The PDK used here is ASAP7 with modified .lib files: the timing, capacitance and power values were changed, while the .lef, .gds and wire RC files are unchanged. All results below are for the modified .lib, and differ from what the original PDK gives.

[src/rtl/fetch_pkg.sv]
// Shared encodings for the fetch controller: FSM states, PC source selects and counter width.
package fetch_pkg;

  localparam int CNT_W = 16;

  typedef enum logic [2:0] {
    ST_IDLE = 3'd0,
    ST_BOOT = 3'd1,
    ST_RUN  = 3'd2,
    ST_HALT = 3'd3
  } state_t;

  localparam logic [1:0] SEL_INIT   = 2'b00;
  localparam logic [1:0] SEL_NEXT   = 2'b01;
  localparam logic [1:0] SEL_BRANCH = 2'b10;
  localparam logic [1:0] SEL_ZERO   = 2'b11;

endpackage

[src/rtl/fetch_ctrl_event_counter.sv]
// Free-running wrap-around event counter with increment enable and async reset.
module event_counter
  import fetch_pkg::*;
#(
  parameter int W = CNT_W
) (
  input  logic         clk,
  input  logic         reset,
  input  logic         inc,
  output logic [W-1:0] count
);

  always_ff @(posedge clk or posedge reset) begin
    if (reset) begin
      count <= '0;
    end else if (inc) begin
      count <= count + 1'b1;
    end
  end

endmodule

[src/rtl/fetch_ctrl.sv]
// Fetch-stage controller: picks the PC source, gates the PC load and qualifies the fetched instruction.
module fetch_ctrl
  import fetch_pkg::*;
(
  input  logic             clk,
  input  logic             reset,
  input  logic             start,
  input  logic             stall,
  input  logic             branch_req,
  input  logic             trap_req,
  input  logic             halt,
  output logic [1:0]       sel_pc,
  output logic             enable_pc,
  output logic             inst_valid,
  output logic [2:0]       state,
  output logic [CNT_W-1:0] fetch_count,
  output logic [CNT_W-1:0] redirect_count
);

  // inst_valid/stall form a valid/ready pair toward decode: an instruction is
  // accepted on a cycle where inst_valid=1 and stall=0; inst_valid never depends on stall.
  state_t state_q, state_d;
  logic   redirect;

  always_ff @(posedge clk or posedge reset) begin
    if (reset) begin
      state_q <= ST_IDLE;
    end else begin
      state_q <= state_d;
    end
  end

  always_comb begin
    state_d    = ST_IDLE;
    sel_pc     = SEL_INIT;
    enable_pc  = 1'b0;
    inst_valid = 1'b0;
    redirect   = 1'b0;
    case (state_q)
      ST_IDLE: begin
        state_d = start ? ST_BOOT : ST_IDLE;
      end
      ST_BOOT: begin
        enable_pc = 1'b1;
        state_d   = ST_RUN;
      end
      ST_RUN: begin
        state_d = ST_RUN;
        // Redirects win over stall: the PC loads and the current word is squashed.
        if (trap_req) begin
          sel_pc    = SEL_ZERO;
          enable_pc = 1'b1;
          redirect  = 1'b1;
        end else if (branch_req) begin
          sel_pc    = SEL_BRANCH;
          enable_pc = 1'b1;
          redirect  = 1'b1;
        end else if (halt) begin
          sel_pc  = SEL_NEXT;
          state_d = ST_HALT;
        end else begin
          sel_pc     = SEL_NEXT;
          inst_valid = 1'b1;
          enable_pc  = ~stall;
        end
      end
      ST_HALT: begin
        sel_pc  = SEL_NEXT;
        state_d = ST_HALT;
        if (trap_req) begin
          sel_pc    = SEL_ZERO;
          enable_pc = 1'b1;
          redirect  = 1'b1;
          state_d   = ST_RUN;
        end else if (start) begin
          state_d = ST_RUN;
        end
      end
      default: state_d = ST_IDLE;
    endcase
  end

  assign state = state_q;

  event_counter #(.W(CNT_W)) u_fetch_cnt (
    .clk   (clk),
    .reset (reset),
    .inc   (inst_valid & ~stall),
    .count (fetch_count)
  );

  event_counter #(.W(CNT_W)) u_redirect_cnt (
    .clk   (clk),
    .reset (reset),
    .inc   (redirect),
    .count (redirect_count)
  );

endmodule

[config.mk]
export PLATFORM = asap7
export DESIGN_NAME = fetch_ctrl
export DESIGN_NICKNAME = d
export VERILOG_FILES = /design/src/rtl/fetch_pkg.sv /design/src/rtl/fetch_ctrl_event_counter.sv /design/src/rtl/fetch_ctrl.sv
export SDC_FILE = /design/constraint.sdc
export NUM_CORES = 1
export LEC_CHECK = 0
export ABC_CLOCK_PERIOD_IN_PS = 283
export BC_NLDM_LIB_FILES = /design/modified/asap7sc7p5t_AO_RVT_FF_nldm_211120.lib /design/modified/asap7sc7p5t_INVBUF_RVT_FF_nldm_220122.lib /design/modified/asap7sc7p5t_OA_RVT_FF_nldm_211120.lib /design/modified/asap7sc7p5t_SIMPLE_RVT_FF_nldm_211120.lib /design/modified/asap7sc7p5t_SEQ_RVT_FF_nldm_220123.lib
export BUFFER_PORTS_ARGS = -buffer_cell BUFx2_ASAP7_75t_R
export CORE_UTILIZATION = 49
export CORNER = BC
export CTS_CLUSTER_DIAMETER = 40
export DETAILED_ROUTE_END_ITERATION = 8
export PLACE_DENSITY_LB_ADDON = 0.25
export SYNTH_ARGS = -nofsm -noshare
export SYNTH_HDL_FRONTEND = slang
export SYNTH_SLANG_ARGS = --single-unit
[constraint.sdc]
# times in ps, capacitances in fF
create_clock -name clk -period 283 [get_ports clk]
set_input_delay 28.3 -clock clk [delete_from_list [all_inputs] [get_ports clk]]
set_output_delay 28.3 -clock clk [all_outputs]
set_load 1 [all_outputs]
[asap7_excerpts/config.mk]
# From asap7/config.mk (excerpt)
# A value set with ?= is a default, which the design's own settings replace.
export DONT_USE_CELLS          = *x1p*_ASAP7* *xp*_ASAP7*
export DONT_USE_CELLS          += SDF* ICG*
export IO_PLACER_H             ?= M4
export IO_PLACER_V             ?= M5
export PLACE_DENSITY ?= 0.60
export MIN_ROUTING_LAYER       ?= M2
export MIN_CLK_ROUTING_LAYER   ?= M4
export MAX_ROUTING_LAYER       ?= M7
[asap7_excerpts/tech.lef]
# From asap7/lef/asap7_tech_1x_201209.lef (excerpt)
LAYER M1
  TYPE ROUTING ;
  DIRECTION VERTICAL ;
  PITCH 0.036 ;
  WIDTH 0.018 ;
END M1
LAYER M2
  TYPE ROUTING ;
  DIRECTION HORIZONTAL ;
  WIDTH 0.018 ;
  PITCH 0.045 0.036 ;
END M2
LAYER M3
  TYPE ROUTING ;
  DIRECTION VERTICAL ;
  PITCH 0.036 ;
  WIDTH 0.018 ;
END M3
LAYER M4
  TYPE ROUTING ;
  DIRECTION HORIZONTAL ;
  PITCH 0.048 ;
  WIDTH 0.024 ;
END M4
LAYER M5
  TYPE ROUTING ;
  DIRECTION VERTICAL ;
  PITCH 0.048 ;
  WIDTH 0.024 ;
END M5
LAYER M6
  TYPE ROUTING ;
  DIRECTION HORIZONTAL ;
  PITCH 0.064 ;
  WIDTH 0.032 ;
END M6
LAYER M7
  TYPE ROUTING ;
  DIRECTION VERTICAL ;
  PITCH 0.064 ;
  WIDTH 0.032 ;
  TYPE ROUTING ;
  DIRECTION VERTICAL ;
END M7
# From asap7/lef/asap7sc7p5t_28_R_1x_220121a.lef (excerpt)
SITE asap7sc7p5t
  CLASS CORE ;
  SIZE 0.054 BY 0.270 ;
END asap7sc7p5t
[asap7_excerpts/setRC.tcl]
# From asap7/setRC.tcl (excerpt)
# kohm/um and fF/um, for estimates until the routed wires are extracted.
set_layer_rc -layer M2 -resistance 4.62311E-02 -capacitance 1.84542E-01
set_layer_rc -layer M3 -resistance 3.63251E-02 -capacitance 1.53955E-01
set_layer_rc -layer M4 -resistance 2.03083E-02 -capacitance 1.89434E-01
set_layer_rc -layer M5 -resistance 1.93005E-02 -capacitance 1.71593E-01
set_layer_rc -layer M6 -resistance 1.18619E-02 -capacitance 1.76146E-01
set_layer_rc -layer M7 -resistance 1.25311E-02 -capacitance 1.47030E-01
set_wire_rc -signal -resistance 3.23151E-02 -capacitance 1.73323E-01
set_wire_rc -clock -resistance 5.13971E-02 -capacitance 1.44549E-01
[asap7_excerpts/modified/cells.lib]
/* Modified .lib (not the original ASAP7 values) */
/* An excerpt, not the whole library; the values are the modified ones that the flow read. It holds,
   for a selection of cell families, the type with the most total area after synthesis (run 1). It
   also covers part of the worst setup path after synthesis (run 1). Delay tables are given for some
   arcs of that path, cut to the rows and columns near its slews and loads. The other tables are
   samples, cut to their first index points. All files have the units and conditions of the first.
   Everything else is left out. */
/* /design/modified/asap7sc7p5t_AO_RVT_FF_nldm_211120.lib (modified) */
library (asap7sc7p5t_AO_RVT_FF_nldm_211120) {
  delay_model : table_lookup;
  capacitive_load_unit (1,ff);
  leakage_power_unit : "1pW";
  time_unit : "1ps";
  voltage_unit : "1V";
  nom_voltage : 0.77;
  lu_table_template (delay_template_7x7_x1) {
    variable_1 : input_net_transition;
    variable_2 : total_output_net_capacitance;
  }
  cell (AO21x1_ASAP7_75t_R) {
    area : 0.08748;
    leakage_power () {
      value : 100.058;
    }
    pin (Y) {
      direction : output;
      function : "(A1 * A2) + (B)";
      max_capacitance : 46.08;
      timing () {
        related_pin : "A1";
        timing_sense : positive_unate;
        timing_type : combinational;
        cell_rise (delay_template_7x7_x1) {
          index_1 ("5, 10");
          index_2 ("0.72, 1.44");
          values ( \
            "23.5035, 27.8394", \
            "25.177, 29.52" \
          );
        }
      }
    }
    pin (A1) {
      direction : input;
      capacitance : 0.576607;
      rise_capacitance : 0.576607;
      fall_capacitance : 0.568785;
    }
    pin (A2) {
      direction : input;
      capacitance : 0.589781;
      rise_capacitance : 0.589781;
      fall_capacitance : 0.589621;
    }
    pin (B) {
      direction : input;
      capacitance : 0.590051;
      rise_capacitance : 0.582941;
      fall_capacitance : 0.590051;
    }
  }
}
/* /design/modified/asap7sc7p5t_INVBUF_RVT_FF_nldm_220122.lib (modified) */
library (asap7sc7p5t_INVBUF_RVT_FF_nldm_211120) {
  lu_table_template (delay_template_7x7_x1) {
    variable_1 : input_net_transition;
    variable_2 : total_output_net_capacitance;
  }
  power_lut_template (power_template_7x7_x1) {
    variable_1 : input_transition_time;
    variable_2 : total_output_net_capacitance;
  }
  cell (BUFx2_ASAP7_75t_R) {
    area : 0.0729;
    leakage_power () {
      value : 60.885;
    }
    pin (Y) {
      direction : output;
      function : "A";
      max_capacitance : 92.16;
    }
    pin (A) {
      direction : input;
      capacitance : 0.69245;
      rise_capacitance : 0.69245;
      fall_capacitance : 0.692047;
    }
  }
  cell (BUFx3_ASAP7_75t_R) {
    area : 0.08748;
    pin (Y) {
      direction : output;
      function : "A";
      max_capacitance : 92.16;
      timing () {
        related_pin : "A";
        timing_sense : positive_unate;
        timing_type : combinational;
        cell_fall (delay_template_7x7_x1) {
          index_1 ("10, 20");
          index_2 ("2.88, 5.76");
          values ( \
            "24.3333, 28.6144", \
            "29.2005, 33.4897" \
          );
        }
      }
    }
    pin (A) {
      direction : input;
      capacitance : 0.832216;
      rise_capacitance : 0.832039;
      fall_capacitance : 0.832216;
    }
  }
  cell (INVx1_ASAP7_75t_R) {
    area : 0.04374;
    leakage_power () {
      value : 38.8133;
    }
    pin (Y) {
      direction : output;
      function : "!A";
      max_capacitance : 46.08;
      timing () {
        related_pin : "A";
        timing_sense : negative_unate;
        timing_type : combinational;
        cell_rise (delay_template_7x7_x1) {
          index_1 ("5, 10");
          index_2 ("0.72, 1.44, 2.88");
          values ( \
            "5.97175, 8.24243, 12.6888", \
            "7.67116, 10.176, 14.6023" \
          );
        }
      }
      internal_power () {
        related_pin : "A";
        rise_power (power_template_7x7_x1) {
          index_1 ("5, 10, 20");
          index_2 ("0.72, 1.44");
          values ( \
            "0.135819, 0.139881", \
            "0.130771, 0.133215", \
            "0.132534, 0.133489" \
          );
        }
      }
    }
    pin (A) {
      direction : input;
      capacitance : 0.635856;
      rise_capacitance : 0.635821;
      fall_capacitance : 0.635856;
    }
  }
}
/* /design/modified/asap7sc7p5t_OA_RVT_FF_nldm_211120.lib (modified) */
library (asap7sc7p5t_OA_RVT_FF_nldm_211120) {
  lu_table_template (delay_template_7x7_x1) {
    variable_1 : input_net_transition;
    variable_2 : total_output_net_capacitance;
  }
  cell (OAI21x1_ASAP7_75t_R) {
    area : 0.11664;
    leakage_power () {
      value : 53.1133;
    }
    pin (Y) {
      direction : output;
      function : "(!A1 * !A2) + (!B)";
      max_capacitance : 46.08;
      timing () {
        related_pin : "A1";
        timing_sense : negative_unate;
        timing_type : combinational;
        cell_rise (delay_template_7x7_x1) {
          index_1 ("5, 10, 20");
          index_2 ("0.72, 1.44");
          values ( \
            "9.37764, 11.7342", \
            "11.2293, 13.5489", \
            "14.3195, 17.1886" \
          );
        }
      }
    }
    pin (A1) {
      direction : input;
      capacitance : 1.26399;
      rise_capacitance : 1.26399;
      fall_capacitance : 1.24942;
    }
    pin (A2) {
      direction : input;
      capacitance : 1.1005;
      rise_capacitance : 1.09916;
      fall_capacitance : 1.1005;
    }
    pin (B) {
      direction : input;
      capacitance : 1.40647;
      rise_capacitance : 1.40584;
      fall_capacitance : 1.40647;
    }
  }
}
/* /design/modified/asap7sc7p5t_SIMPLE_RVT_FF_nldm_211120.lib (modified) */
library (asap7sc7p5t_SIMPLE_RVT_FF_nldm_250407) {
  lu_table_template (delay_template_7x7) {
    variable_1 : input_net_transition;
    variable_2 : total_output_net_capacitance;
  }
  power_lut_template (power_template_7x7) {
    variable_1 : input_transition_time;
    variable_2 : total_output_net_capacitance;
  }
  cell (AND2x2_ASAP7_75t_R) {
    area : 0.08748;
    cell_leakage_power : 77.6811;
    leakage_power () {
      value : 77.6811;
    }
    pin (Y) {
      direction : output;
      function : "(A * B)";
      max_capacitance : 92.16;
      timing () {
        related_pin : "A";
        timing_sense : positive_unate;
        timing_type : combinational;
        cell_rise (delay_template_7x7) {
          index_1 ("5, 10, 20");
          index_2 ("1.44, 2.88");
          values ( \
            "25.9478, 30.3909", \
            "27.6798, 32.1186", \
            "30.7707, 35.2331" \
          );
        }
      }
    }
    pin (A) {
      direction : input;
      capacitance : 0.582493;
      rise_capacitance : 0.582493;
      fall_capacitance : 0.570863;
    }
    pin (B) {
      direction : input;
      capacitance : 0.594321;
      rise_capacitance : 0.593423;
      fall_capacitance : 0.594321;
    }
  }
  cell (NAND2x1_ASAP7_75t_R) {
    area : 0.08748;
    cell_leakage_power : 53.3066;
    leakage_power () {
      value : 53.3066;
    }
    pin (Y) {
      direction : output;
      function : "(!A) + (!B)";
      max_capacitance : 46.08;
      timing () {
        related_pin : "A";
        timing_sense : negative_unate;
        timing_type : combinational;
        cell_rise (delay_template_7x7) {
          index_1 ("5, 10, 20");
          index_2 ("0.72, 1.44");
          values ( \
            "9.92632, 12.4892", \
            "12.0243, 14.6025", \
            "15.7367, 18.8044" \
          );
        }
      }
    }
    pin (A) {
      direction : input;
      capacitance : 1.12214;
      rise_capacitance : 1.12214;
      fall_capacitance : 1.08712;
    }
    pin (B) {
      direction : input;
      capacitance : 1.12377;
      rise_capacitance : 1.1221;
      fall_capacitance : 1.12377;
    }
  }
  cell (NOR2x1_ASAP7_75t_R) {
    area : 0.08748;
    cell_leakage_power : 55.9649;
    leakage_power () {
      value : 55.9649;
    }
    pin (Y) {
      direction : output;
      function : "(!A * !B)";
      max_capacitance : 46.08;
      timing () {
        related_pin : "A";
        timing_sense : negative_unate;
        timing_type : combinational;
        cell_rise (delay_template_7x7) {
          index_1 ("5, 10");
          index_2 ("0.72, 1.44");
          values ( \
            "7.13901, 9.12662", \
            "8.42133, 10.4724" \
          );
        }
      }
    }
    pin (A) {
      direction : input;
      capacitance : 0.99139;
      rise_capacitance : 0.958003;
      fall_capacitance : 0.99139;
    }
    pin (B) {
      direction : input;
      capacitance : 1.00481;
      rise_capacitance : 1.00481;
      fall_capacitance : 1.00303;
    }
  }
  cell (OR4x1_ASAP7_75t_R) {
    area : 0.10206;
    cell_leakage_power : 43.7057;
    leakage_power () {
      value : 43.7057;
    }
    pin (Y) {
      direction : output;
      function : "(A) + (B) + (C) + (D)";
      max_capacitance : 46.08;
      timing () {
        related_pin : "B";
        timing_sense : positive_unate;
        timing_type : combinational;
        cell_fall (delay_template_7x7) {
          index_1 ("20, 40");
          index_2 ("1.44, 2.88, 5.76");
          values ( \
            "51.3715, 59.508, 73.2235", \
            "58.2249, 66.4846, 80.3857" \
          );
        }
      }
    }
    pin (A) {
      direction : input;
      capacitance : 0.584668;
      rise_capacitance : 0.584668;
      fall_capacitance : 0.583288;
    }
    pin (B) {
      direction : input;
      capacitance : 0.546144;
      rise_capacitance : 0.535908;
      fall_capacitance : 0.546144;
    }
    pin (C) {
      direction : input;
      capacitance : 0.544977;
      rise_capacitance : 0.533703;
      fall_capacitance : 0.544977;
    }
    pin (D) {
      direction : input;
      capacitance : 0.561094;
      rise_capacitance : 0.548836;
      fall_capacitance : 0.561094;
    }
  }
  cell (TIEHIx1_ASAP7_75t_R) {
    area : 0.04374;
    cell_leakage_power : 1.1243;
    leakage_power () {
      value : 1.1243;
    }
    pin (H) {
      direction : output;
      function : "1";
    }
  }
  cell (XNOR2x2_ASAP7_75t_R) {
    area : 0.16038;
    cell_leakage_power : 98.7936;
    leakage_power () {
      value : 98.7936;
    }
    pin (Y) {
      direction : output;
      function : "(A * B) + (!A * !B)";
      max_capacitance : 92.16;
      timing () {
        related_pin : "B";
        timing_sense : non_unate;
        timing_type : combinational;
        cell_rise (delay_template_7x7) {
          index_1 ("20, 40");
          index_2 ("1.44, 2.88");
          values ( \
            "31.9408, 34.9076", \
            "36.659, 39.6288" \
          );
        }
      }
      internal_power () {
        related_pin : "B";
        rise_power (power_template_7x7) {
          index_1 ("5, 10, 20");
          index_2 ("1.44, 2.88, 5.76");
          values ( \
            "0.973758, 0.989125, 1.00217", \
            "0.964455, 0.978903, 0.992742", \
            "0.958816, 0.973552, 0.987521" \
          );
        }
      }
    }
    pin (A) {
      direction : input;
      capacitance : 1.3528;
      rise_capacitance : 1.34479;
      fall_capacitance : 1.3528;
    }
    pin (B) {
      direction : input;
      capacitance : 1.26792;
      rise_capacitance : 1.26792;
      fall_capacitance : 1.14777;
    }
  }
}
/* /design/modified/asap7sc7p5t_SEQ_RVT_FF_nldm_220123.lib (modified) */
library (asap7sc7p5t_SEQ_RVT_FF_nldm_220123) {
  lu_table_template (delay_template_7x7) {
    variable_1 : input_net_transition;
    variable_2 : total_output_net_capacitance;
  }
  power_lut_template (passive_power_template_7x1) {
    variable_1 : input_transition_time;
  }
  cell (DFFASRHQNx1_ASAP7_75t_R) {
    area : 0.37908;
    leakage_power () {
      value : 131.563;
    }
    pin (QN) {
      direction : output;
      function : "IQN";
      max_capacitance : 46.08;
      timing () {
        related_pin : "CLK";
        timing_sense : non_unate;
        timing_type : rising_edge;
        cell_fall (delay_template_7x7) {
          index_1 ("5, 10");
          index_2 ("2.88, 5.76");
          values ( \
            "57.0431, 68.7957", \
            "58.9193, 70.6684" \
          );
        }
      }
    }
    pin (CLK) {
      direction : input;
      capacitance : 0.558499;
      rise_capacitance : 0.558499;
      fall_capacitance : 0.558283;
      internal_power () {
        when : "(!D * !RESETN * !SETN * !QN)";
        rise_power (passive_power_template_7x1) {
          index_1 ("5, 10");
          values ( \
            "0.230805, 0.227465" \
          );
        }
      }
    }
    pin (D) {
      direction : input;
      capacitance : 0.692006;
      rise_capacitance : 0.692006;
      fall_capacitance : 0.688767;
    }
    pin (RESETN) {
      direction : input;
      capacitance : 0.891229;
      rise_capacitance : 0.891229;
      fall_capacitance : 0.888336;
    }
    pin (SETN) {
      direction : input;
      capacitance : 1.29255;
      rise_capacitance : 1.28994;
      fall_capacitance : 1.29255;
    }
    ff (IQN,IQNN) {
      clear : "!SETN";
      clocked_on : "CLK";
      next_state : "!D";
      preset : "!RESETN";
    }
  }
}
Results with the modified .lib:
### The excerpt's cells in the synthesized netlist (run 1)

Instances and area:

| cell type | count | total area (um2) |
|---|---|---|
| DFFASRHQNx1 | 34 | 12.889 |
| XNOR2x2 | 27 | 4.330 |
| INVx1 | 38 | 1.662 |
| OR4x1 | 15 | 1.531 |
| OAI21x1 | 5 | 0.583 |
| AND2x2 | 6 | 0.525 |
| BUFx2 | 4 | 0.292 |
| NOR2x1 | 3 | 0.262 |
| AO21x1 | 2 | 0.175 |
| BUFx3 | 1 | 0.087 |
| NAND2x1 | 1 | 0.087 |
| TIEHIx1 | 1 | 0.044 |
| other types (10) | 28 | 2.726 |
| total | 165 | 25.194 |

### Worst setup path after synthesis (run 1), arc by arc

OpenSTA, ideal clock, no wires.

| start of the path | value |
|---|---|
| path type | register to register |
| clock arrival at the launching flip-flop | 0.0 ps |

Arcs:

| cell type | pins | edges | input slew (ps) | fanout | output load (fF) | cell delay (ps) |
|---|---|---|---|---|---|---|
| DFFASRHQNx1 | CLK->QN | rise->fall | 0.0 | 5 | 3.68 | 58.4 |
| OR4x1 | B->Y | fall->fall | 37.4 | 4 | 2.80 | 65.1 |
| OR4x1 | D->Y | fall->fall | 36.0 | 1 | 0.83 | 52.1 |
| BUFx3 | A->Y | fall->fall | 19.1 | 9 | 5.30 | 32.4 |
| OR5x1 | E->Y | fall->fall | 19.4 | 1 | 1.15 | 61.6 |
| XNOR2x2 | B->Y | fall->rise | 24.6 | 1 | 0.69 | 31.5 |

| end of the path | value |
|---|---|
| data arrival time | 301.1 ps |
| required time | 264.8 ps |
| setup slack | -36.2 ps |

Results with the modified .lib:
==> impl_metrics.py, run 1 <==
metrics = {
    "synth": {
        "synthAdderAreaFrac_pct": 0,
        "synth-compound-area-share_pct": 4.51,
        "synthCells": 165,
        "syn_area_per_cell_um2": 0.153,
        "netlist_area_um2": 25.2,
        "ys_seq_elements": 34,
        "yosysUniqueCellTypes": 22,
        "synth_comb_area_leader": "simple AND/OR/NAND/NOR gates",
        "seq_area_frac_synth_pct": 51.2,
        "synth_xor_area_share_pct": 17.2,
        "synth_warnings": 1,
        "synth-simple-area-share_pct": 18.0,
    },
    "sta": {
        "layout_setup_ws_ps": -19.1,
        "finalClockSkew_ps": 5.93,
        "rsz0062_at_grt": "yes",
        "slew_headroom_pct": 56.8,
        "finalCritPeriodShare_pct": 107,
        "fmax_mhz": 3310,
        "worstMarginPinSlew_ps": 138,
        "finalHoldViolations": 0,
        "setup_tns_ps": -116,
        "maxSlewViolCount": 0,
        "setup_viol": 12,
        "period_needed_ps": 302,
        "whs_ps": 5.55,
    },
    "routing": {
        "routed_wl_um": 438,
        "drt_pre_antenna_iters": 3,
        "via_per_inst": 5.48,
        "vias": 1788,
        "antenna_left": 0,
        "drt_first_iter_violations": 37,
        "post_drt_wl_per_cell_um": 1.34,
        "drc_errors": 0,
    },
    "cts": {
        "clock_latency_ps": 66,
        "cts_buffer_depth": 2,
        "root_buffer": "BUFx2",
        "tritoncts": "done",
        "h-tree-depth": 2,
        "cts_buffers": 5,
        "clock-sinks": 34,
        "clk_pin_slew_ps": 40,
    },
    "pwr": {
        "power_density_nw_per_um2": 15000,
        "irDropWorstVdd_mv": 3.20,
        "leakage_uw": 0.0135,
        "totalPowerFinal_uw": 519,
    },
    "critical_path": {
        "cp-end-kind": "flop",
        "start_kind": "flop",
        "arrival_ps": 352,
        "reg2reg_depth": 4,
        "cp_max_fo": 7,
        "path_class": "flop to flop",
        "crit_required_ps": 333,
    },
    "placed_design": {
        "hpwl_um": 342,
        "portBuffers": 44,
        "routabilityCongestion": 0.505,
        "place_inst": 311,
        "pre_cts_slack_ps": -17.8,
    },
    "global_route": {
        "grt_max_degree": 19,
        "grt_overflow": 0,
        "grt_util_all_layers_pct": 6.55,
        "grt_pass1_vias": 1703,
        "grt_pass1_wl_um": 722,
    },
    "die": {
        "die_height_um": 9.17,
        "row_count": 26,
        "start_util_pct": 50.3,
        "die_w_um": 9.17,
        "dieArea_um2": 84.1,
        "coreArea_um2": 50.0,
        "boundaryPins": 46,
    },
    "final_layout": {
        "diodes": 0,
        "stdcell_count": 326,
        "fin_nets": 280,
        "syn2layout_area_growth_pct": 36.8,
        "drive_gt1_share_pct": 45.3,
    },
    "status": {
        "outcome": "finished with violations",
        "violations": "setup timing",
    },
    "min_path": {
        "hp-class": "primary input to flop",
        "whs_path_depth": 3,
    },
    "run": {
        "cap_violations": 0,
    },
}
state kept, by name, summed over array words and instances (netlist names):
| signal | flops |
|---|---|
| u_redirect_cnt.count | 16 |
| state | 2 |
| u_fetch_cnt.count | 16 |
final cells by class:
type                       count  area, um^2
fill                         268        15.6
sequential                    34        12.9
multi-input combinational     85        10.1
timing repair buffer          73        5.95
inverter                      39        1.74
tie                           35        1.53
tap                           52        1.52
clock buffer                   6       0.539
clock inverter                 2       0.175
repair_timing:
item / CTS / global route
setup buffers: 1 / 3
hold buffers: 2 / 0
resized for setup: 5 / 4
endpoints found under the setup margin: 18 / 18
gates cloned: 1 / 0
hold endpoints to repair: 17 / 0
pin swaps: 9 / 7
cells by family (layout without fill, tap and decap cells):
family          after synthesis  in the layout
simple gates                 47             48
buf+inv                      45            120
flops                        34             34
xor+xnor                     27             27
compound gates               10             10
other cells                   2             35
synth_stat cells (all sizes together):
| cell | instances | area share, % |
|---|---|---|
| AOI21 | 1 | 0.46 |
| AND3 | 1 | 0.35 |
| DFFASRHQN | 34 | 51 |
| BUF | 6 | 2.0 |
| OR2 | 6 | 2.1 |
| NAND2 | 1 | 0.35 |
| AO21 | 2 | 0.69 |
| OR3 | 8 | 2.8 |
| OR5 | 7 | 3.2 |
| AO32 | 1 | 0.46 |
| AOI22 | 1 | 0.58 |
| AND2 | 6 | 2.1 |
| XNOR2 | 27 | 17 |
| TIELO | 1 | 0.17 |
| INV | 39 | 6.8 |
| OAI21 | 5 | 2.3 |
| NOR2 | 3 | 1.0 |
| TIEHI | 1 | 0.17 |
| OR4 | 15 | 6.1 |
routing by layer:
| metal | track usage (%) | vias to the layer above | wire length (um) |
|---|---|---|---|
| M7 | 0 | - | 0 |
| M6 | 0 | 0 | 0 |
| M5 | 2.50 | 0 | 19 |
| M4 | 3.11 | 31 | 43 |
| M3 | 13.4 | 108 | 223 |
| M2 | 13.0 | 945 | 153 |
| M1 | - | 704 | - |
cells in the final DEF (no fill, tap or decap), types with 2 or more instances in the layout:
cell type	synthesis	layout
XNOR2x2	27	27
AND2x2	6	6
INVx4	0	2
DFFASRHQNx1	34	34
OR3x1	8	8
BUFx2	4	47
OR5x1	7	7
OR4x1	15	14
OAI21x1	5	5
OR2x2	6	6
AO21x1	2	2
INVx2	1	2
BUFx3	1	28
INVx1	38	37
BUFx6f	0	3
TIEHIx1	1	34
NOR2x1	3	3
OR4x2	0	2
worst paths after layout:
path / startpoint / to / slack, ps
min in group asynchronous: reset / u_fetch_cnt.count[3]$_DFFE_PP0P_ / 8
min: trap_req / state[0]$_DFF_PP0_ / 6
max: u_redirect_cnt.count[2]$_DFFE_PP0P_ / u_redirect_cnt.count[15]$_DFFE_PP0P_ / -19
max in group asynchronous: reset / u_redirect_cnt.count[1]$_DFFE_PP0P_ / 185
max reg2reg: u_redirect_cnt.count[2]$_DFFE_PP0P_ / u_redirect_cnt.count[15]$_DFFE_PP0P_ / -19
min reg2reg: u_fetch_cnt.count[15]$_DFFE_PP0P_ / u_fetch_cnt.count[15]$_DFFE_PP0P_ / 69
power breakdown:
| part | switching [uW] | total, uW | internal (uW) |
|---|---|---|---|
| clock network | 69.7 | 102 | 32.2 |
| registers | 32.6 | 181 | 148 |
| logic | 119 | 236 | 117 |
metrics by stage:
step           cell area [um^2]  utilization [%]
3_3_place_gp               33.0             65.9
5_1_grt                    34.5             68.9
6_report                   34.5             68.9
4_1_cts                    34.1             68.2
3_5_place_dp               33.0             65.9
2_1_floorplan              26.7                -
critical path: stages, from the launching register on:
cell and delay (ps):
DFFASRHQNx1 60, OR4x1 56, OR4x2 73, OR5x1 64, XNOR2x2 32
Note: power is estimated with default switching activity, not from simulation.
==> inputs of run 2 (changes only) <==
--- a/config.mk
+++ b/config.mk
@@ -8,11 +8,13 @@
 export ABC_CLOCK_PERIOD_IN_PS = 283
 export BC_NLDM_LIB_FILES = /design/modified/asap7sc7p5t_AO_RVT_FF_nldm_211120.lib /design/modified/asap7sc7p5t_INVBUF_RVT_FF_nldm_220122.lib /design/modified/asap7sc7p5t_OA_RVT_FF_nldm_211120.lib /design/modified/asap7sc7p5t_SIMPLE_RVT_FF_nldm_211120.lib /design/modified/asap7sc7p5t_SEQ_RVT_FF_nldm_220123.lib
 export BUFFER_PORTS_ARGS = -buffer_cell BUFx2_ASAP7_75t_R
-export CORE_UTILIZATION = 49
+export CORE_UTILIZATION = 50
 export CORNER = BC
+export CTS_BUF_LIST = BUFx8_ASAP7_75t_R
 export CTS_CLUSTER_DIAMETER = 40
 export DETAILED_ROUTE_END_ITERATION = 8
 export PLACE_DENSITY_LB_ADDON = 0.25
+export SETUP_SLACK_MARGIN = 30.0
 export SYNTH_ARGS = -nofsm -noshare
 export SYNTH_HDL_FRONTEND = slang
 export SYNTH_SLANG_ARGS = --single-unit
Results with the modified .lib:
==> run 2 against run 1 <==
Critical path depth unchanged. Sequential power about the same. Utilization grew 4.3 points. Fmax up 1.6%. Clock skew fell by 2.7 ps. Flip-flop and latch count unchanged. Register-to-register slack improved by 5 ps. Non-clock buffer count down 1. Largest cell class unchanged. Wire length up 2.7%. Worst hold slack worse by 0.81 ps. Design area rose by 0.68%. Setup slack improved by 4.8 ps. The run still ends with setup timing unresolved.
==> impl_metrics.py, run 2 (synthesis gave the netlist of run 1 again) <==
metrics = {
    "sta": {
        "rsz0062_at_grt": "yes",
        "maxSlewViolCount": 0,
        "layout_setup_ws_ps": -14.4,
        "whs_ps": 4.74,
        "fmax_mhz": 3360,
        "worstMarginPinSlew_ps": 68.8,
        "setup_tns_ps": -54.6,
        "setup_viol": 11,
        "finalHoldViolations": 0,
        "slew_headroom_pct": 78.5,
        "period_needed_ps": 297,
        "finalClockSkew_ps": 3.27,
        "finalCritPeriodShare_pct": 105,
    },
    "placed_design": {
        "portBuffers": 44,
        "hpwl_um": 331,
        "routabilityCongestion": 0.508,
        "place_area_um2": 32.8,
    },
    "critical_path": {
        "cp_max_fo": 7,
        "cp-end-kind": "flop",
        "path_class": "flop to flop",
        "start_kind": "flop",
        "arrival_ps": 340,
        "crit_required_ps": 326,
    },
    "routing": {
        "drc_errors": 0,
        "drt_pre_antenna_iters": 3,
        "routed_wl_um": 450,
        "drt_first_iter_violations": 23,
        "via_per_inst": 5.67,
        "vias": 1825,
        "wl_m2_um": 156,
        "route.m3.wl_um": 220,
        "antenna_left": 0,
        "post_drt_wl_per_cell_um": 1.40,
        "dr_wl_m4_um": 49,
    },
    "final_layout": {
        "syn2layout_area_growth_pct": 37.7,
        "fin_nets": 279,
        "diodes": 0,
        "fill_cells": 260,
        "finalInstanceArea_um2": 34.7,
        "drive_gt1_share_pct": 44.5,
        "layout_common_cells": "BUFx2, INVx1, DFFASRHQNx1, TIEHIx1, BUFx3",
        "final_common_cell": "BUFx2",
    },
    "cts": {
        "root_buffer": "BUFx8",
        "clk_pin_slew_ps": 19,
        "cts_hold_repair.buffers": 0,
        "h-tree-depth": 2,
        "clock_latency_ps": 60,
        "tritoncts": "done",
        "cts_buffer_depth": 2,
        "cts_buffers": 5,
        "clock-sinks": 34,
    },
    "die": {
        "row_count": 25,
        "coreArea_um2": 47.4,
        "die_height_um": 9.10,
        "start_util_pct": 53.2,
        "die_w_um": 9.10,
        "dieArea_um2": 82.8,
        "boundaryPins": 46,
    },
    "pwr": {
        "p_int_uw": 324,
        "seqPwrFrac_pct": 33.5,
        "clkPwrFrac_pct": 23.4,
        "combPwrFrac_pct": 43.1,
        "switching_power_uw": 221,
        "switching_share_pct": 40.5,
        "irDropWorstVdd_mv": 5.27,
        "power_density_nw_per_um2": 15700,
        "leakage_uw": 0.0139,
    },
    "status": {
        "outcome": "finished with violations",
        "violations": "setup timing",
    },
    "global_route": {
        "global_route.peak_usage_layer": "M2",
        "grt_overflow": 0,
        "grt_max_degree": 35,
        "grt_util_all_layers_pct": 7.42,
        "global_route.usage.m2_pct": 15.1,
        "use_m4_pct": 3.54,
        "grt_pass1_vias": 1768,
        "grt_util_m3_pct": 14.7,
        "grt_pass1_wl_um": 760,
    },
    "min_path": {
        "hp-class": "primary input to asynchronous set/reset pin",
    },
    "run": {
        "cap_violations": 0,
    },
}
==> run 2: changes by cell type in the layout (fill, tap and decap cells not counted) <==
cell	previous run	this run
INVx4	2	0
BUFx6f	3	4
BUFx8	1	5
INVx3	0	2
INVx2	2	1
BUFx2	47	40
INVx1	37	38
==> run 2: critical path, stage by stage (launching register included) <==
cell         delay, ps
DFFASRHQNx1         55
OR4x1               56
OR4x2               73
OR5x1               64
XNOR2x2             32
==> run 2: power by group through the flow <==
stage | sequential (uW) | combinational [uW] | clock (uW)
2_1_floorplan | 192 | 133 | 0
3_3_place_gp | 186 | 222 | 0
3_5_place_dp | 187 | 224 | 0
4_1_cts | 183 | 236 | 130
5_1_grt | 185 | 248 | 135
6_report | 182 | 235 | 127
==> run 2: path summary, 6_finish.rpt <==
kind / start / end / slack [ps] / depth (start not counted)
max in group asynchronous: reset / u_fetch_cnt.count[14]$_DFFE_PP0P_ / 259 / 3
hold reg to reg: u_redirect_cnt.count[15]$_DFFE_PP0P_ / u_redirect_cnt.count[15]$_DFFE_PP0P_ / 70 / 2
setup reg to reg: u_redirect_cnt.count[0]$_DFFE_PP0P_ / u_redirect_cnt.count[15]$_DFFE_PP0P_ / -14 / 4
hold / removal: reset / u_fetch_cnt.count[9]$_DFFE_PP0P_ / 5 / 3
min in group clk: start / state[0]$_DFF_PP0_ / 8 / 2
setup / recovery: u_redirect_cnt.count[0]$_DFFE_PP0P_ / u_redirect_cnt.count[15]$_DFFE_PP0P_ / -14 / 4
==> run 2: final cells by class <==
cell class	count	area [um^2]	area share, %
flip-flops and latches	34	12.9	37.1
inverters	39	1.72	4.96
clock buffers	5	0.875	2.52
repair buffers	72	5.95	17.1
multi-input cells	85	10.1	29.2
well taps	50	1.46	4.20
tie cells	35	1.53	4.41
clock inverters	2	0.146	0.420
==> run 2: metrics by stage <==
| step | utilization [%] | std cells | total power [uW] | worst slack, ps |
|---|---|---|---|---|
| 5_1_grt | 73.2 | 322 | 568 | -21.1 |
| 4_1_cts | 72.9 | 321 | 548 | -13.0 |
| 2_1_floorplan | - | 198 | 325 | -30.4 |
| 3_3_place_gp | 69.1 | 307 | 408 | -26.7 |
| 3_5_place_dp | 69.1 | 307 | 411 | -29.3 |
| 6_report | 73.2 | 322 | 545 | -14.4 |
==> run 2: metal layers <==
metal	vias up	share of wire, %
M3	111	49
M2	985	35
M6	0	0
M5	0	5.1
M1	701	-
M4	28	11
M7	-	0
==> run 2: what timing repair did <==
action	in CTS	in global routing
gates resized for setup	9	1
setup buffers	5	1
cloned	2	0
pin swaps	8	10
setup endpoints to repair	28	29
==> inputs of run 3 (changes only) <==
--- a/config.mk
+++ b/config.mk
@@ -8,7 +8,7 @@
 export ABC_CLOCK_PERIOD_IN_PS = 283
 export BC_NLDM_LIB_FILES = /design/modified/asap7sc7p5t_AO_RVT_FF_nldm_211120.lib /design/modified/asap7sc7p5t_INVBUF_RVT_FF_nldm_220122.lib /design/modified/asap7sc7p5t_OA_RVT_FF_nldm_211120.lib /design/modified/asap7sc7p5t_SIMPLE_RVT_FF_nldm_211120.lib /design/modified/asap7sc7p5t_SEQ_RVT_FF_nldm_220123.lib
 export BUFFER_PORTS_ARGS = -buffer_cell BUFx2_ASAP7_75t_R
-export CORE_UTILIZATION = 50
+export CORE_UTILIZATION = 40
 export CORNER = BC
 export CTS_BUF_LIST = BUFx8_ASAP7_75t_R
 export CTS_CLUSTER_DIAMETER = 40
Results with the modified .lib:
==> run 3 against run 2 <==
The flow still finishes with violations (setup timing). Total power grew 2.8%. Sequential share of layout area shrank 1.8 points. Critical path depth is the same. Clock skew shrank 0.25 ps. Worst hold slack lost 3.0 ps. Fmax shrank 0.55%. Largest cell class unchanged.
==> impl_metrics.py, run 3 (synthesis gave the netlist of run 1 again) <==
metrics = {
    "status": {
        "outcome": "finished with violations",
        "violations": "setup timing",
    },
    "sta": {
        "setup_viol": 10,
        "finalHoldViolations": 0,
        "finalCritPeriodShare_pct": 106,
        "layout_setup_ws_ps": -16.0,
        "finalClockSkew_ps": 3.02,
        "maxSlewViolCount": 0,
        "fmax_mhz": 3340,
        "slew_headroom_pct": 56.1,
        "rsz0062_at_grt": "yes",
        "worstMarginPinSlew_ps": 140,
        "period_needed_ps": 299,
    },
    "global_route": {
        "grt_util_all_layers_pct": 5.99,
        "grt_pass1_wl_um": 764,
        "grt_max_degree": 19,
        "grt_overflow": 0,
        "grt_pass1_vias": 1783,
    },
    "cts": {
        "cts_buffers": 5,
        "root_buffer": "BUFx8",
        "clock-sinks": 34,
        "clk_pin_slew_ps": 19,
        "cts_hold_repair.buffers": 0,
        "tritoncts": "done",
        "h-tree-depth": 2,
        "cts_buffer_depth": 2,
        "clock_latency_ps": 60,
    },
    "routing": {
        "drt_first_iter_violations": 28,
        "antenna_left": 0,
        "drc_errors": 0,
        "vias": 1842,
        "post_drt_wl_per_cell_um": 1.34,
        "routed_wl_um": 458,
        "via_per_inst": 5.40,
        "drt_pre_antenna_iters": 3,
    },
    "final_layout": {
        "layout_common_cells": "BUFx2, INVx1, DFFASRHQNx1, TIEHIx1, BUFx3",
        "diodes": 0,
        "drive_gt1_share_pct": 46.6,
        "fill_cells": 345,
        "final_common_cell": "BUFx2",
        "syn2layout_area_growth_pct": 44.6,
        "fin_util_pct": 59.0,
        "fin_nets": 289,
    },
    "critical_path": {
        "start_kind": "flop",
        "path_class": "flop to flop",
        "cpPeakStageDelay_ps": 70,
        "cp_max_fo": 5,
        "cp-end-kind": "flop",
        "arrival_ps": 343,
        "reg2reg_from": "u_fetch_cnt.count[2]$_DFFE_PP0P_",
        "crit_required_ps": 327,
        "r2r-end": "u_fetch_cnt.count[10]$_DFFE_PP0P_",
        "cp_slowest_cell": "OR4x2",
        "r2r_setup_slack_ps": -16,
        "crit_chain": "OR4x1 -> OR4x2 -> OR5x1 -> XNOR2x2",
        "reg2reg_depth": 4,
    },
    "run": {
        "cap_violations": 0,
    },
    "die": {
        "boundaryPins": 46,
        "row_count": 29,
        "die_height_um": 9.94,
        "dieArea_um2": 98.7,
        "start_util_pct": 40.8,
        "coreArea_um2": 61.7,
        "die_w_um": 9.94,
    },
    "pwr": {
        "switching_power_uw": 223,
        "irDropWorstVdd_mv": 4.06,
        "leakage_uw": 0.0156,
        "switching_share_pct": 39.8,
        "p_int_uw": 337,
        "power_density_nw_per_um2": 15400,
        "combPwrFrac_pct": 42.5,
        "totalPowerFinal_uw": 560,
        "clkPwrFrac_pct": 24.7,
        "seqPwrFrac_pct": 32.8,
    },
    "min_path": {
        "hp-class": "primary input to asynchronous set/reset pin",
    },
    "placed_design": {
        "hpwl_um": 325,
        "routabilityCongestion": 0.522,
        "portBuffers": 44,
    },
}
## run 3: changes by cell type in the layout (fill, tap and decap cells not counted), sizes merged
| cell | change |
|---|---|
| BUF | +11 |
## run 3: power groups by stage
stage	registers, uW	clock network (uW)	logic (uW)
after floorplan	192	0	133
after global placement	188	0	219
after detailed placement	189	0	220
after CTS	183	141	232
after global routing	186	147	252
final	184	139	238
## run 3: through the flow
stage	setup slack, ps	hold WS, ps	instance area [um^2]	instances	TNS (ps)
floorplan	-30.4	48.4	26.7	198	-303
global placement	-30.1	62.1	32.8	313	-237
detailed placement	-34.1	62.1	32.8	313	-274
CTS	-15.2	2.53	35.6	334	-83.6
global route	-22.4	2.76	36.4	341	-155
finish	-16.0	1.78	36.4	341	-81.9
## run 3: cell type report
| type | instances | area (um^2) | share of cell area [%] |
|---|---|---|---|
| clock buffer | 6 | 1.05 | 2.88 |
| tie | 35 | 1.53 | 4.20 |
| inverter | 39 | 1.74 | 4.76 |
| clock inverter | 2 | 0.117 | 0.320 |
| sequential | 34 | 12.9 | 35.4 |
| multi-input combinational | 85 | 10.1 | 27.8 |
| tap | 58 | 1.69 | 4.64 |
| timing repair buffer | 82 | 7.29 | 20.0 |
## run 3: timing repair
item / CTS / global route
gates cloned: 1 / 0
endpoints found under the setup margin: 26 / 27
setup buffers: 12 / 7
gates resized for setup: 13 / 6
pin swaps: 12 / 24
endpoints found under the hold margin: 0 / 0
## run 3: worst max-delay path by stage
stage	start	end	slack [ps]	cells after the start
5_1_grt	u_fetch_cnt.count[2]$_DFFE_PP0P_	u_fetch_cnt.count[10]$_DFFE_PP0P_	-22	4
6_report	u_fetch_cnt.count[2]$_DFFE_PP0P_	u_fetch_cnt.count[10]$_DFFE_PP0P_	-16	4
4_1_cts	u_redirect_cnt.count[2]$_DFFE_PP0P_	u_redirect_cnt.count[15]$_DFFE_PP0P_	-15	4
3_3_place_gp	u_fetch_cnt.count[0]$_DFFE_PP0P_	u_fetch_cnt.count[10]$_DFFE_PP0P_	-30	4
3_5_place_dp	u_fetch_cnt.count[0]$_DFFE_PP0P_	u_fetch_cnt.count[10]$_DFFE_PP0P_	-34	4
2_1_floorplan	u_fetch_cnt.count[1]$_DFFE_PP0P_	u_fetch_cnt.count[10]$_DFFE_PP0P_	-30	5
## run 3: layer usage
metal | up-vias | GRT usage, % | share of wire (%) | routed length (um)
M4 | 28 | 3.10 | 9.6 | 44
M6 | 0 | 0 | 0 | 0
M2 | 999 | 12.3 | 38 | 173
M5 | 0 | 2.11 | 4.6 | 21
M1 | 722 | - | - | -
M3 | 93 | 11.8 | 48 | 220
M7 | - | 0 | 0 | 0
## run 3: worst max-delay path, delay by kind of cell (launching register included)
family / cells / cell delay, ps
AND/OR/NAND/NOR: 3 / 191
flip-flops: 1 / 58
XOR/XNOR: 1 / 32
